`src/rtl/mult_nibble_sequencer.sv`:
```
// Sequential W x W unsigned multiplier that time-shares one external 4x4 core.
// Optional zero-pair skipping is enabled by defining MULT_SKIP_ZERO_EN.
module mult_nibble_sequencer #(
  parameter int W = 8
) (
  input  logic           clk,
  input  logic           rst_n,
  input  logic           in_valid,
  output logic           in_ready,
  input  logic [W-1:0]   a,
  input  logic [W-1:0]   b,
  output logic [3:0]     mul_m,
  output logic [3:0]     mul_q,
  input  logic [7:0]     mul_p,
  output logic           out_valid,
  input  logic           out_ready,
  output logic [2*W-1:0] result,
  output logic           busy
);

  localparam int NB = W / 4;
  localparam int NP = NB * NB;
  localparam int KW = (NP > 1) ? $clog2(NP) : 1;

  typedef enum logic [1:0] {
    IDLE = 2'd0,
    MUL  = 2'd1,
    DONE = 2'd2
  } state_t;

  state_t         state_q, state_d;
  logic [W-1:0]   a_q, a_d;
  logic [W-1:0]   b_q, b_d;
  logic [2*W-1:0] acc_q, acc_d;
  logic [KW-1:0]  k_q, k_d;

  logic [3:0]     nib_a;
  logic [3:0]     nib_b;
  logic [2*W-1:0] pp;
  logic           use_pass;
  int             ki;
  int             ii;
  int             jj;

`ifdef MULT_SKIP_ZERO_EN
  // Bit p set when pass p has both operand nibbles non-zero.
  function automatic logic [NP-1:0] nz_mask(
    input logic [W-1:0] x,
    input logic [W-1:0] y
  );
    nz_mask = '0;
    for (int p = 0; p < NP; p++) begin
      nz_mask[p] = (|x[4*(p%NB) +: 4]) && (|y[4*(p/NB) +: 4]);
    end
  endfunction

  // Lowest set index >= from, or NP if none.
  function automatic int first_at(
    input logic [NP-1:0] m,
    input int            from
  );
    first_at = NP;
    for (int p = NP - 1; p >= 0; p--) begin
      if (p >= from && m[p]) first_at = p;
    end
  endfunction

  int nxt;
`endif

  always_comb begin
    ki    = int'(k_q);
    ii    = ki % NB;
    jj    = ki / NB;
    nib_a = a_q[4*ii +: 4];
    nib_b = b_q[4*jj +: 4];
    pp    = '0;
    pp[7:0] = mul_p;
    pp    = pp << (4 * (ii + jj));
`ifdef MULT_SKIP_ZERO_EN
    use_pass = (|nib_a) && (|nib_b);
`else
    use_pass = 1'b1;
`endif
  end

  // Core inputs are parked at zero whenever no pass is being consumed.
  always_comb begin
    mul_m = 4'd0;
    mul_q = 4'd0;
    if (state_q == MUL && use_pass) begin
      mul_m = nib_a;
      mul_q = nib_b;
    end
  end

  assign in_ready  = (state_q == IDLE);
  assign out_valid = (state_q == DONE);
  assign busy      = (state_q != IDLE);
  assign result    = acc_q;

  always_comb begin
    state_d = state_q;
    a_d     = a_q;
    b_d     = b_q;
    acc_d   = acc_q;
    k_d     = k_q;
`ifdef MULT_SKIP_ZERO_EN
    nxt     = NP;
`endif
    unique case (state_q)
      IDLE: begin
        if (in_valid) begin
          a_d     = a;
          b_d     = b;
          acc_d   = '0;
          k_d     = '0;
          state_d = MUL;
`ifdef MULT_SKIP_ZERO_EN
          nxt = first_at(nz_mask(a, b), 0);
          if (nxt < NP) k_d = KW'(nxt);
`endif
        end
      end
      MUL: begin
        if (use_pass) acc_d = acc_q + pp;
`ifdef MULT_SKIP_ZERO_EN
        nxt = first_at(nz_mask(a_q, b_q), ki + 1);
        if (nxt < NP) begin
          k_d = KW'(nxt);
        end else begin
          k_d     = '0;
          state_d = DONE;
        end
`else
        if (ki == NP - 1) begin
          k_d     = '0;
          state_d = DONE;
        end else begin
          k_d = k_q + KW'(1);
        end
`endif
      end
      DONE: begin
        if (out_ready) state_d = IDLE;
      end
      default: state_d = IDLE;
    endcase
  end

  always_ff @(posedge clk or negedge rst_n) begin
    if (!rst_n) begin
      state_q <= IDLE;
      a_q     <= '0;
      b_q     <= '0;
      acc_q   <= '0;
      k_q     <= '0;
    end else begin
      state_q <= state_d;
      a_q     <= a_d;
      b_q     <= b_d;
      acc_q   <= acc_d;
      k_q     <= k_d;
    end
  end

endmodule

```
`config.mk`:
```
export PLATFORM = ihp-sg13g2
export DESIGN_NAME = mult_nibble_sequencer
export DESIGN_NICKNAME = d
export VERILOG_FILES = /design/src/rtl/mult_nibble_sequencer.sv
export SDC_FILE = /design/constraint.sdc
export NUM_CORES = 1
export LEC_CHECK = 0
export BUFFER_PORTS_ARGS = -buffer_cell sg13g2_buf_1
export CAP_MARGIN = 25
export CORE_MARGIN = 22
export CORE_UTILIZATION = 32
export CTS_BUF_LIST = sg13g2_buf_8
export DETAILED_ROUTE_END_ITERATION = 10
export GPL_TIMING_DRIVEN = 0
export SYNTH_ARGS = -nofsm -noshare
export SYNTH_HDL_FRONTEND = slang
export SYNTH_SLANG_ARGS = --single-unit
```
`constraint.sdc`:
```
create_clock -name clk -period 3.4 [get_ports clk]
set_input_delay 0.17 -clock clk [delete_from_list [all_inputs] [get_ports clk]]
set_output_delay 0.17 -clock clk [all_outputs]
set_load 0.05 [all_outputs]
```
## Yosys cells after proc, flatten, opt, wreduce, memory -nomap -nowiden

Cells that the tools add are included.

- Flip-flop bits (word level): 36
- Bits in latches: 0
- Memory bits (writable): 0
- Bits in read-only memories: 0
- Input bits: 28
- Output and inout bits: 27
- Word-level logic and storage cells: 34
- Memories kept: 0

- $add $sub $neg: 3
- Multiply operators: 0
- Div/mod/pow operators: 0
- Magnitude comparators: 0
- Equal/unequal tests: 6
- Shifts and indexed selects: 3
- Muxes and demuxes: 11
- Bitwise operators: 0
- Reductions and logical operators: 6

Operator list:

| cell | number |
|---|---|
| case mux 16 bit (2 select lines) | 1 |
| adder 16 bit | 1 |
| 2-to-1 mux 16 bit | 1 |
| variable part select 8 x 4 -> 4 bit | 2 |
| << shifter 8 x 4 -> 16 bit | 1 |
| 2-to-1 mux 2 bit | 5 |
| 2-to-1 mux 4 bit | 2 |
| case mux 2 bit (3 select lines) | 1 |
| == test 2 x 1 -> 1 bit (second input constant) | 2 |
| inequality test 2 x 1 -> 1 bit (second input constant) | 2 |
| case mux 2 bit (2 select lines) | 1 |
| AND reduction 2 bit | 2 |
| nonzero test 2 bit | 2 |
| AND reduction 3 bit | 1 |
| adder 1 x 1 -> 2 bit | 1 |
| adder 2 x 1 -> 2 bit (second input constant) | 1 |
| == test 2 bit (second input constant) | 1 |
| logical NOT 2 bit | 1 |
| inequality test 2 bit (second input constant) | 1 |

## Longest topological paths before layout

Gate-level depths: netlist of run 1.

- Word-level depth: 4
- Gate-level depth with buffers: 14
- Depth with buffers taken out: 12

## Worst setup path before layout of run 1

Ideal clock, no wire load.

- Path type: flip-flop to flip-flop
- Start point: register acc_q[0] (netlist: result[0])
- End point: register acc_q[15] (netlist: result[15])
- Setup time: 0.122 ns
- Arrival: 2.063 ns
- Data required time: 3.278 ns
- Setup slack: 1.215 ns
- Stages on the path, launching flop included: 13
- Path buffers: 0
- Period minus slack after synthesis: 2.185 ns
- Cells stage by stage: dfrbpq_1 nand3_1 a221oi_1 o21ai_1 and4_1 or4_2 o21ai_1 a21oi_1 a21oi_2 o21ai_1 mux2_1 nand4_1 mux2_1

- Longest elaborated chain between the ends: 2

RTL lines:

| element | RTL line | source |
|---|---|---|
| from (decl) | 34 | `logic [2*W-1:0] acc_q, acc_d;` |
| from (signal assigned) | 156 | `acc_q <= '0;` |
| from (signal assigned) | 162 | `acc_q <= acc_d;` |
| adder 16 bit | 126 | `if (use_pass) acc_d = acc_q + pp;` |
| case mux 16 bit (2 select lines) | 111 | `unique case (state_q)` |

Every way passes these cells.
A chain may end at the register's enable or synchronous reset.

## Final worst setup path of run 1

- Start point: register k_q[1]
- End point: register acc_q[13] (netlist: result[13])

- Longest elaborated chain between the ends: 4

RTL lines:

| element | RTL line | source |
|---|---|---|
| from (decl) | 35 | `logic [KW-1:0] k_q, k_d;` |
| from (signal assigned) | 163 | `k_q <= k_d;` |
| adder 1 x 1 -> 2 bit | 79 | `pp = pp << (4 * (ii + jj));` |
| << shifter 8 x 4 -> 16 bit | 79 |  |
| adder 16 bit | 126 |  |
| case mux 16 bit (2 select lines) | 111 |  |

Every way passes these cells.

==> impl_metrics.env, run 1 <==
export IMPL_power_frac_comb_pct=51.0
export IMPL_synth_cell_types=29
export IMPL_routed_wirelength_um=11400
export IMPL_cts_resized=0
export IMPL_die_h_um=167
export IMPL_ys_seq_elements=36
export IMPL_finalSetupTns_ns=0
export IMPL_max_freq_mhz=365
export IMPL_hold_violations=0
export IMPL_wl_metal4_um=221
export IMPL_fanout_violations=0
export IMPL_die_area_um2=27900
export IMPL_tap_cell_count=0
export IMPL_register_area_um2=1760
export IMPL_firstDrtPassIters=4
export IMPL_grt_pass1_wl_um=17300
export IMPL_endpoint_kind="register"
export IMPL_ir_drop_v=0.00504
export IMPL_maxSlewViolCount=0
export IMPL_multi_input_area_um2=2810
export IMPL_switching_share_pct=41.7
export IMPL_timing_final_setup_violations=0
export IMPL_holdBufCountCts=0
export IMPL_ioPinCount=55
export IMPL_critPathKind="register to register"
export IMPL_synthTopCellsByArea="dfrbpq_1 (36%), mux2_1 (9.8%), o21ai_1 (7.1%)"
export IMPL_holdCritPathClass="input pin to register"
export IMPL_rsz0062_at_grt="no"
export IMPL_slew_headroom_pct=85.7
export IMPL_track_usage_pct=5.46
export IMPL_worst_path_max_delay_cell="a221oi_1"
export IMPL_ys_flop_type="dfrbpq_1"
export IMPL_area_growth_pct=15.6
export IMPL_initial_core_util_pct=32.7
export IMPL_die_x_um=167
export IMPL_design_core_area_um2=14800
export IMPL_dp_hpwl_um=9040
export IMPL_first_global_vias=2736
export IMPL_p_per_area_nw_per_um2=466
export IMPL_clk_latency_ns=0.18
export IMPL_p_switching_mw=1.09
export IMPL_cts_tree="done"
export IMPL_grt_antenna_before_repair=0
export IMPL_via_count=2728
export IMPL_worstMarginPinSlew_ns=0.359
export IMPL_io_buffers=53
export IMPL_cts_max_path_buffers=2
export IMPL_fin_cells=432
export IMPL_p_seq_share_pct=36.4
export IMPL_syn_num_nets=375
export IMPL_metal3WireLength_um=5580
export IMPL_fin_nets=458
export IMPL_antenna_cells=0
export IMPL_p_leak_nw=595
export IMPL_drive_gt1_share_pct=3.47
export IMPL_clk_pin_slew_worst_paths_ns=0.03
export IMPL_max_stage_delay_ns=0.32
export IMPL_ys_seq_area_share_pct=36.5
export IMPL_worstPathArrival_ns=2.80
export IMPL_overflow=0
export IMPL_p_int_mw=1.52
export IMPL_rows=32
export IMPL_drv_cap=0
export IMPL_dpl_cell_count=419
export IMPL_fin_crit_sh_pct=80.7
export IMPL_final_cell_mix="buf_1 (84), nand2_1 (39), o21ai_1 (38), dfrbpq_1 (36), inv_1 (28)"
export IMPL_p_clk_share_pct=12.6
export IMPL_drtIter0Drc=117
export IMPL_finalWeightedCongestion=0.535
export IMPL_route_top_layer_used="Metal4"
export IMPL_worst_path_max_fanout=8
export IMPL_cts_root_buffer="buf_8"
export IMPL_cts_sinks=36
export IMPL_critical_path_top_delay_family="compound AO/OA/AOI/OAI gates"
export IMPL_viasPerCell=6.31
export IMPL_crit_top_cell="a221oi_1"
export IMPL_yosysWarningCount=1
export IMPL_synth_top_area_cell="dfrbpq_1"
export IMPL_final_common_cell="buf_1"
export IMPL_start_kind="register"
export IMPL_synth_top_area_share_pct=36.5
export IMPL_syn_avg_cell_area_um2=13.9
export IMPL_drc=0
export IMPL_cts_setup_buffers=0
export IMPL_postSynthCellCount=347
export IMPL_postRouteAntennaNets=0
export IMPL_htree_levels=3
export IMPL_drt_metal2_wl_um=5600
export IMPL_finalClockSkew_ns=0.00461
export IMPL_cp_cell_sequence="buf_8 > buf_1 > mux2_1 > a22oi_1 > a221oi_1 > a221oi_1 > or4_2 > o21ai_1 > a21o_1 > a221oi_1 > a21oi_1 > a221oi_1 > and3_1 > a21o_1"
export IMPL_required_ns=3.46
export IMPL_status="finished, final reports clean"
export IMPL_grt_max_degree=9
export IMPL_numCtsBuffers=9
export IMPL_syn_area_um2=4840
export IMPL_fillers=975
export IMPL_fin_crit_ns=2.74
export IMPL_wire_per_inst_um=26.4
export IMPL_cp_num_buf_inv=2
-- tightest hold or removal path: cells and delay by family --
kind / cells / cell delay, ns
buf+inv: 1 / 0.05
compound gates: 1 / 0.04
simple gates: 1 / 0.06
-- sequential cells by signal, summed over array words and instances (netlist names) --
name     count
result      16
a_q          8
b_q          8
k_q          2
state_q      2
-- final timing paths --
kind                                       start                      to  slack (ns)  depth (start not counted)
setup / recovery              k_q[1]$_DFFE_PN0P_  result[13]$_DFFE_PN0P_        0.66                         14
hold / removal                         out_ready  state_q[1]$_DFFE_PN0P_        0.18                          3
setup reg to reg              k_q[1]$_DFFE_PN0P_  result[13]$_DFFE_PN0P_        0.66                         14
hold reg to reg            result[7]$_DFFE_PN0P_   result[7]$_DFFE_PN0P_        0.31                          1
max in group asynchronous                  rst_n   result[0]$_DFFE_PN0P_        2.30                          5
min in group asynchronous                  rst_n  result[12]$_DFFE_PN0P_        0.34                          2
-- layout make-up --
cell class,instances,share of cell area [%]
timing repair buffer,72,9.34
sequential,36,31.5
clock buffer,9,3.80
buffer,15,2.30
inverter,24,2.34
multi-input combinational,272,50.3
clock inverter,4,0.389
-- power by group through the flow --
stage / Clock (mW) / Combinational, mW / Sequential (mW)
4_1_cts: 0.336 / 1.33 / 0.949
3_3_place_gp: 0 / 1.26 / 0.950
5_1_grt: 0.352 / 1.45 / 0.966
2_1_floorplan: 0 / 0.896 / 1.04
3_5_place_dp: 0 / 1.32 / 0.952
6_report: 0.328 / 1.33 / 0.948
-- per-layer routing --
metal   track usage (%)  vias to the layer above
Metal1                -                     1422
Metal2             12.4                     1251
Metal3             9.70                       55
Metal4                0                        0
Metal5                0                        -
-- per-stage QoR --
step / total power [mW] / hold WS [ns] / worst slack (ns) / instance area (um^2) / util [%]
2_1_floorplan: 1.93 / 0.267 / 1.22 / 4840 / -
3_3_place_gp: 2.21 / 0.301 / 0.897 / 5220 / 35.3
3_5_place_dp: 2.27 / 0.307 / 0.736 / 5360 / 36.2
4_1_cts: 2.61 / 0.173 / 0.720 / 5590 / 37.8
5_1_grt: 2.77 / 0.169 / 0.503 / 5590 / 37.8
6_report: 2.60 / 0.182 / 0.658 / 5590 / 37.8
-- cells in the mapped netlist, types with 2 or more instances --
cell type,instances
nand3_1,14
and2_1,11
nand2b_1,10
nor2_1,26
and3_1,3
buf_1,12
a21oi_1,25
nor2b_1,9
mux2_1,26
and4_1,4
inv_1,24
buf_2,2
nand2_1,39
a21o_1,8
xnor2_1,7
a221oi_1,9
nand4_1,3
o21ai_1,38
or2_1,7
dfrbpq_1,36
nor3_1,8
a22oi_1,13
nor4_1,4
or4_1,2
a21oi_2,2
xor2_1,2
-- cells by family (layout without fill, tap and decap cells) --
logic type	count (synthesis)	count (layout)	share of synthesized area, %
AND/OR/NAND/NOR	142	142	25.6
AO/OA/AOI/OAI	95	95	20.1
buffers and inverters	39	124	5.36
flip-flops	36	36	36.5
multiplexers	26	26	9.75
XOR/XNOR	9	9	2.70
Note: power is estimated with default switching activity, not from simulation.
==> run 2: changes to the inputs <==
clock period = 2.7 ns   (was 3.4 ns; I/O delays follow)
==> run 2 against run 1 <==
Net effect:
- maximum frequency rose by 4.9%
- total power rose by 28%
- largest power group unchanged
- highest routed layer unchanged
- critical endpoint unchanged
- sequential share of layout area fell by 0.55 points
- die area did not move
- global-route usage did not move
==> impl_metrics.env, run 2 (same netlist as run 1, synthesis figures left out) <==
export IMPL_final_common_cell="buf_1"
export IMPL_max_freq_mhz=383
export IMPL_die_x_um=167
export IMPL_endpoint_kind="register"
export IMPL_drv_cap=0
export IMPL_io_buffers=53
export IMPL_timing_final_setup_violations=0
export IMPL_dpl_cell_count=419
export IMPL_dp_hpwl_um=9040
export IMPL_cp_num_buf_inv=4
export IMPL_crit_top_cell="a221oi_1"
export IMPL_routed_wirelength_um=11600
export IMPL_wl_metal4_um=229
export IMPL_p_leak_nw=589
export IMPL_rows=32
export IMPL_final_cell_mix="buf_1 (92), nand2_1 (39), o21ai_1 (38), dfrbpq_1 (35), inv_1 (27)"
export IMPL_viasPerCell=6.31
export IMPL_maxSlewViolCount=0
export IMPL_cts_sinks=36
export IMPL_cts_root_buffer="buf_8"
export IMPL_design_core_area_um2=14800
export IMPL_numCtsBuffers=9
export IMPL_track_usage_pct=5.46
export IMPL_worstMarginPinSlew_ns=0.330
export IMPL_worst_path_max_fanout=8
export IMPL_fin_crit_ns=2.61
export IMPL_start_kind="register"
export IMPL_htree_levels=3
export IMPL_area_growth_pct=17.8
export IMPL_postRouteAntennaNets=0
export IMPL_fin_nets=470
export IMPL_hold_violations=0
export IMPL_required_ns=2.75
export IMPL_firstDrtPassIters=4
export IMPL_cts_tree="done"
export IMPL_p_per_area_nw_per_um2=584
export IMPL_drive_gt1_share_pct=5.18
export IMPL_metal3WireLength_um=5670
export IMPL_finalClockSkew_ns=0.00525
export IMPL_r2r_slack_ns=0.09
export IMPL_critPathKind="register to register"
export IMPL_ioPinCount=55
export IMPL_drt_metal2_wl_um=5720
export IMPL_drtIter0Drc=116
export IMPL_largest_register_ffs=16
export IMPL_fanout_violations=0
export IMPL_antenna_cells=0
export IMPL_cp_cell_sequence="buf_8 > buf_2 > mux2_2 > and2_1 > a221oi_1 > buf_2 > and4_1 > nor4_1 > o21ai_1 > buf_1 > a21oi_1 > a221oi_1 > a21oi_1 > a221oi_1 > and3_1 > a21o_1"
export IMPL_holdCritPathClass="input pin to register"
export IMPL_status="finished, final reports clean"
export IMPL_max_stage_delay_ns=0.24
export IMPL_first_global_vias=2736
export IMPL_fin_cells=444
export IMPL_placed_area_um2=5360
export IMPL_fin_area_um2=5700
export IMPL_die_h_um=167
export IMPL_via_count=2802
export IMPL_drc=0
export IMPL_fillers=978
export IMPL_overflow=0
export IMPL_finalWeightedCongestion=0.535
export IMPL_worst_path_max_delay_cell="a221oi_1"
export IMPL_die_area_um2=27900
export IMPL_wire_per_inst_um=26.2
export IMPL_grt_max_degree=9
export IMPL_fin_crit_sh_pct=96.8
export IMPL_tap_cell_count=0
export IMPL_clk_pin_slew_worst_paths_ns=0.03
export IMPL_clk_latency_ns=0.17
export IMPL_critical_path_top_delay_family="compound AO/OA/AOI/OAI gates"
export IMPL_ir_drop_v=0.00722
export IMPL_slew_headroom_pct=86.9
export IMPL_worstPathArrival_ns=2.67
export IMPL_cts_max_path_buffers=2
export IMPL_grt_pass1_wl_um=17300
export IMPL_initial_core_util_pct=32.7
export IMPL_grt_antenna_before_repair=0
## run 2: worst paths after layout
check	from	endpoint	cells after the start
max	k_q[1]$_DFFE_PN0P_	result[13]$_DFFE_PN0P_	16
min	out_ready	state_q[1]$_DFFE_PN0P_	3
max reg2reg	k_q[1]$_DFFE_PN0P_	result[13]$_DFFE_PN0P_	16
min reg2reg	result[7]$_DFFE_PN0P_	result[7]$_DFFE_PN0P_	1
max in group asynchronous	rst_n	result[0]$_DFFE_PN0P_	5
min in group asynchronous	rst_n	result[12]$_DFFE_PN0P_	2
## run 2: repair_timing
item / in CTS / in global routing
setup buffers: 0 / 12
hold buffers: 0 / 0
setup endpoints to repair: 0 / 3
gates resized for setup: 0 / 7
## run 2: area by class of cell
| type | instances | area, um^2 | area share [%] |
|---|---|---|---|
| multi-input combinational | 272 | 2820 | 49.5 |
| clock buffer | 9 | 212 | 3.72 |
| sequential | 36 | 1770 | 31.0 |
| buffer | 15 | 129 | 2.26 |
| clock inverter | 4 | 21.8 | 0.382 |
| timing repair buffer | 84 | 617 | 10.8 |
| inverter | 24 | 132 | 2.32 |
## run 2: stage by stage
stage / power, mW / util (%) / worst slack (ns) / TNS [ns] / hold WS (ns)
floorplan: 2.43 / - / 0.515 / 0 / 0.232
global placement: 2.79 / 35.3 / 0.197 / 0 / 0.301
detailed placement: 2.86 / 36.2 / 0.0363 / 0 / 0.307
CTS: 3.29 / 37.8 / 0.0204 / 0 / 0.138
global route: 3.53 / 38.5 / -0.0508 / -0.0653 / 0.134
finish: 3.33 / 38.5 / 0.0864 / 0 / 0.148
## run 2: report_power, final
group          switching, mW  internal, mW  total [mW]
Combinational           1.09         0.628        1.72
Sequential             0.132          1.06        1.20
Clock                  0.162         0.249       0.412
## run 2: worst reg2reg max path, stage by stage (launching register included)
cell	delay (ns)
dfrbpq_1	0.19
buf_8	0.08
buf_2	0.12
mux2_2	0.22
and2_1	0.10
a221oi_1	0.16
buf_2	0.13
and4_1	0.20
nor4_1	0.07
o21ai_1	0.23
buf_1	0.13
a21oi_1	0.06
a221oi_1	0.24
a21oi_1	0.14
a221oi_1	0.20
and3_1	0.16
a21o_1	0.07
## run 2: layer usage
metal / part of all wire (%) / vias to the layer above / track usage [%]
Metal5: 0 / - / 0
Metal4: 2.0 / 0 / 0
Metal3: 49 / 65 / 9.70
Metal2: 49 / 1289 / 12.4
Metal1: - / 1448 / -
==> run 3: changes to the inputs <==
RECOVER_POWER = 50   (was default)
SETUP_SLACK_MARGIN = 0.02   (was default)
==> run 3 against run 2 <==
Net effect:
- cell area did not move
- cell count did not move
- core utilization did not move
- critical path depth is 2 lower
==> impl_metrics.env, run 3 (same netlist as run 1, synthesis figures left out) <==
export IMPL_status="finished, final reports clean"
export IMPL_start_kind="register"
export IMPL_io_buffers=53
export IMPL_antenna_cells=0
export IMPL_worst_path_max_delay_cell="a221oi_1"
export IMPL_max_freq_mhz=381
export IMPL_drv_cap=0
export IMPL_via_count=2797
export IMPL_endpoint_kind="register"
export IMPL_grt_max_degree=9
export IMPL_tap_cell_count=0
export IMPL_fillers=978
export IMPL_track_usage_pct=5.46
export IMPL_cts_root_buffer="buf_8"
export IMPL_place_ws_ns=0.0363
export IMPL_finalClockSkew_ns=0.00548
export IMPL_numCtsBuffers=9
export IMPL_slew_headroom_pct=86.8
export IMPL_area_growth_pct=17.8
export IMPL_p_clk_share_pct=12.4
export IMPL_wire_per_inst_um=26.1
export IMPL_rows=32
export IMPL_timing_final_setup_violations=0
export IMPL_die_h_um=167
export IMPL_fanout_violations=0
export IMPL_p_total_mw=3.32
export IMPL_largest_register_ffs=16
export IMPL_max_stage_delay_ns=0.29
export IMPL_p_seq_share_pct=36.0
export IMPL_drc=0
export IMPL_p_per_area_nw_per_um2=583
export IMPL_cts_sinks=36
export IMPL_grt_antenna_before_repair=0
export IMPL_initial_core_util_pct=32.7
export IMPL_routed_wirelength_um=11600
export IMPL_worstMarginPinSlew_ns=0.331
export IMPL_final_cell_mix="buf_1 (92), nand2_1 (39), o21ai_1 (38), dfrbpq_1 (35), inv_1 (27)"
export IMPL_htree_levels=3
export IMPL_hold_violations=0
export IMPL_fin_nets=470
export IMPL_drtIter0Drc=95
export IMPL_worst_path_max_fanout=8
export IMPL_clk_pin_slew_worst_paths_ns=0.03
export IMPL_firstDrtPassIters=4
export IMPL_final_common_cell="buf_1"
export IMPL_cts_max_path_buffers=2
export IMPL_grt_pass1_wl_um=17300
export IMPL_worstPathArrival_ns=2.68
export IMPL_ioPinCount=55
export IMPL_holdCritPathClass="input pin to register"
export IMPL_holdBufCountCts=0
export IMPL_critPathKind="register to register"
export IMPL_fin_crit_sh_pct=97.3
export IMPL_crit_top_cell="a221oi_1"
export IMPL_drive_gt1_share_pct=5.18
export IMPL_finalSetupTns_ns=0
export IMPL_maxSlewViolCount=0
export IMPL_ir_drop_v=0.00721
export IMPL_p_switching_mw=1.38
export IMPL_finalWeightedCongestion=0.535
export IMPL_clk_latency_ns=0.18
export IMPL_dp_hpwl_um=9040
export IMPL_cp_cell_sequence="buf_8 > buf_2 > mux2_2 > a221oi_1 > a221oi_1 > a221oi_1 > or4_2 > o21ai_1 > a21o_1 > a221oi_1 > a21oi_1 > a221oi_1 > and3_1 > a21o_1"
export IMPL_design_core_area_um2=14800
export IMPL_placed_area_um2=5360
export IMPL_rsz0062_at_grt="yes"
export IMPL_setup_ws_ns=0.0730
export IMPL_required_ns=2.75
export IMPL_p_int_mw=1.94
export IMPL_cts_tree="done"
export IMPL_post_route_util_pct=38.5
export IMPL_overflow=0
export IMPL_power_frac_comb_pct=51.6
export IMPL_die_x_um=167
export IMPL_fin_crit_ns=2.63
export IMPL_fin_area_um2=5700
export IMPL_first_global_vias=2736
export IMPL_p_leak_nw=589
export IMPL_die_area_um2=27900
export IMPL_switching_share_pct=41.6
export IMPL_viasPerCell=6.30
export IMPL_postRouteAntennaNets=0
==> run 3: cell counts in the layout (fill, tap and decap cells not counted) <==
No cell type changed its count.
==> run 3: power by group through the flow <==
stage	clock network (mW)	logic, mW	registers, mW
global route	0.443	1.87	1.22
detailed placement	0	1.67	1.20
finish	0.412	1.71	1.20
floorplan	0	1.13	1.31
CTS	0.424	1.67	1.20
global placement	0	1.59	1.20
==> run 3: final cells by class <==
type	count	area, um^2	share of cell area (%)
sequential	36	1770	31.0
multi-input combinational	272	2820	49.5
clock inverter	4	21.8	0.382
buffer	15	129	2.26
timing repair buffer	84	617	10.8
inverter	24	132	2.32
clock buffer	9	212	3.72
==> run 3: metal layers <==
| layer | wire, um | GRT usage, % |
|---|---|---|
| Metal3 | 5670 | 9.70 |
| Metal2 | 5530 | 12.4 |
| Metal4 | 383 | 0 |
| Metal5 | 0 | 0 |
==> run 3: path summary, 6_finish.rpt <==
kind                                             from                     end  slack, ns  depth (start not counted)
worst max register to register     k_q[1]$_DFFE_PN0P_  result[13]$_DFFE_PN0P_       0.07                         14
worst max-delay path               k_q[1]$_DFFE_PN0P_  result[13]$_DFFE_PN0P_       0.07                         14
max in group asynchronous                       rst_n   result[0]$_DFFE_PN0P_       1.63                          5
min in group asynchronous                       rst_n  result[12]$_DFFE_PN0P_       0.31                          2
worst min register to register  result[7]$_DFFE_PN0P_   result[7]$_DFFE_PN0P_       0.31                          1
worst min-delay path                        out_ready  state_q[1]$_DFFE_PN0P_       0.15                          3
==> run 3: critical path, delay by kind of cell (launching register included) <==
| kind | cells | cell delay [ns] |
|---|---|---|
| AOI/OAI and AO/OA | 9 | 1.55 |
| DFF | 1 | 0.19 |
| buffers and inverters | 2 | 0.20 |
| muxes | 1 | 0.22 |
| and+or+nand+nor | 2 | 0.35 |
==> run 3: metrics by stage <==
stage	hold WS (ns)	instances
after floorplan	0.232	347
after global placement	0.301	400
after detailed placement	0.307	419
after CTS	0.138	432
after global routing	0.134	444
final	0.148	444
==> run 3: what timing repair did <==
action	4_1_cts	5_1_grt
endpoints found under the setup margin	0	3
endpoints found under the hold margin	0	0
gates resized for setup	0	7
setup buffers	0	12
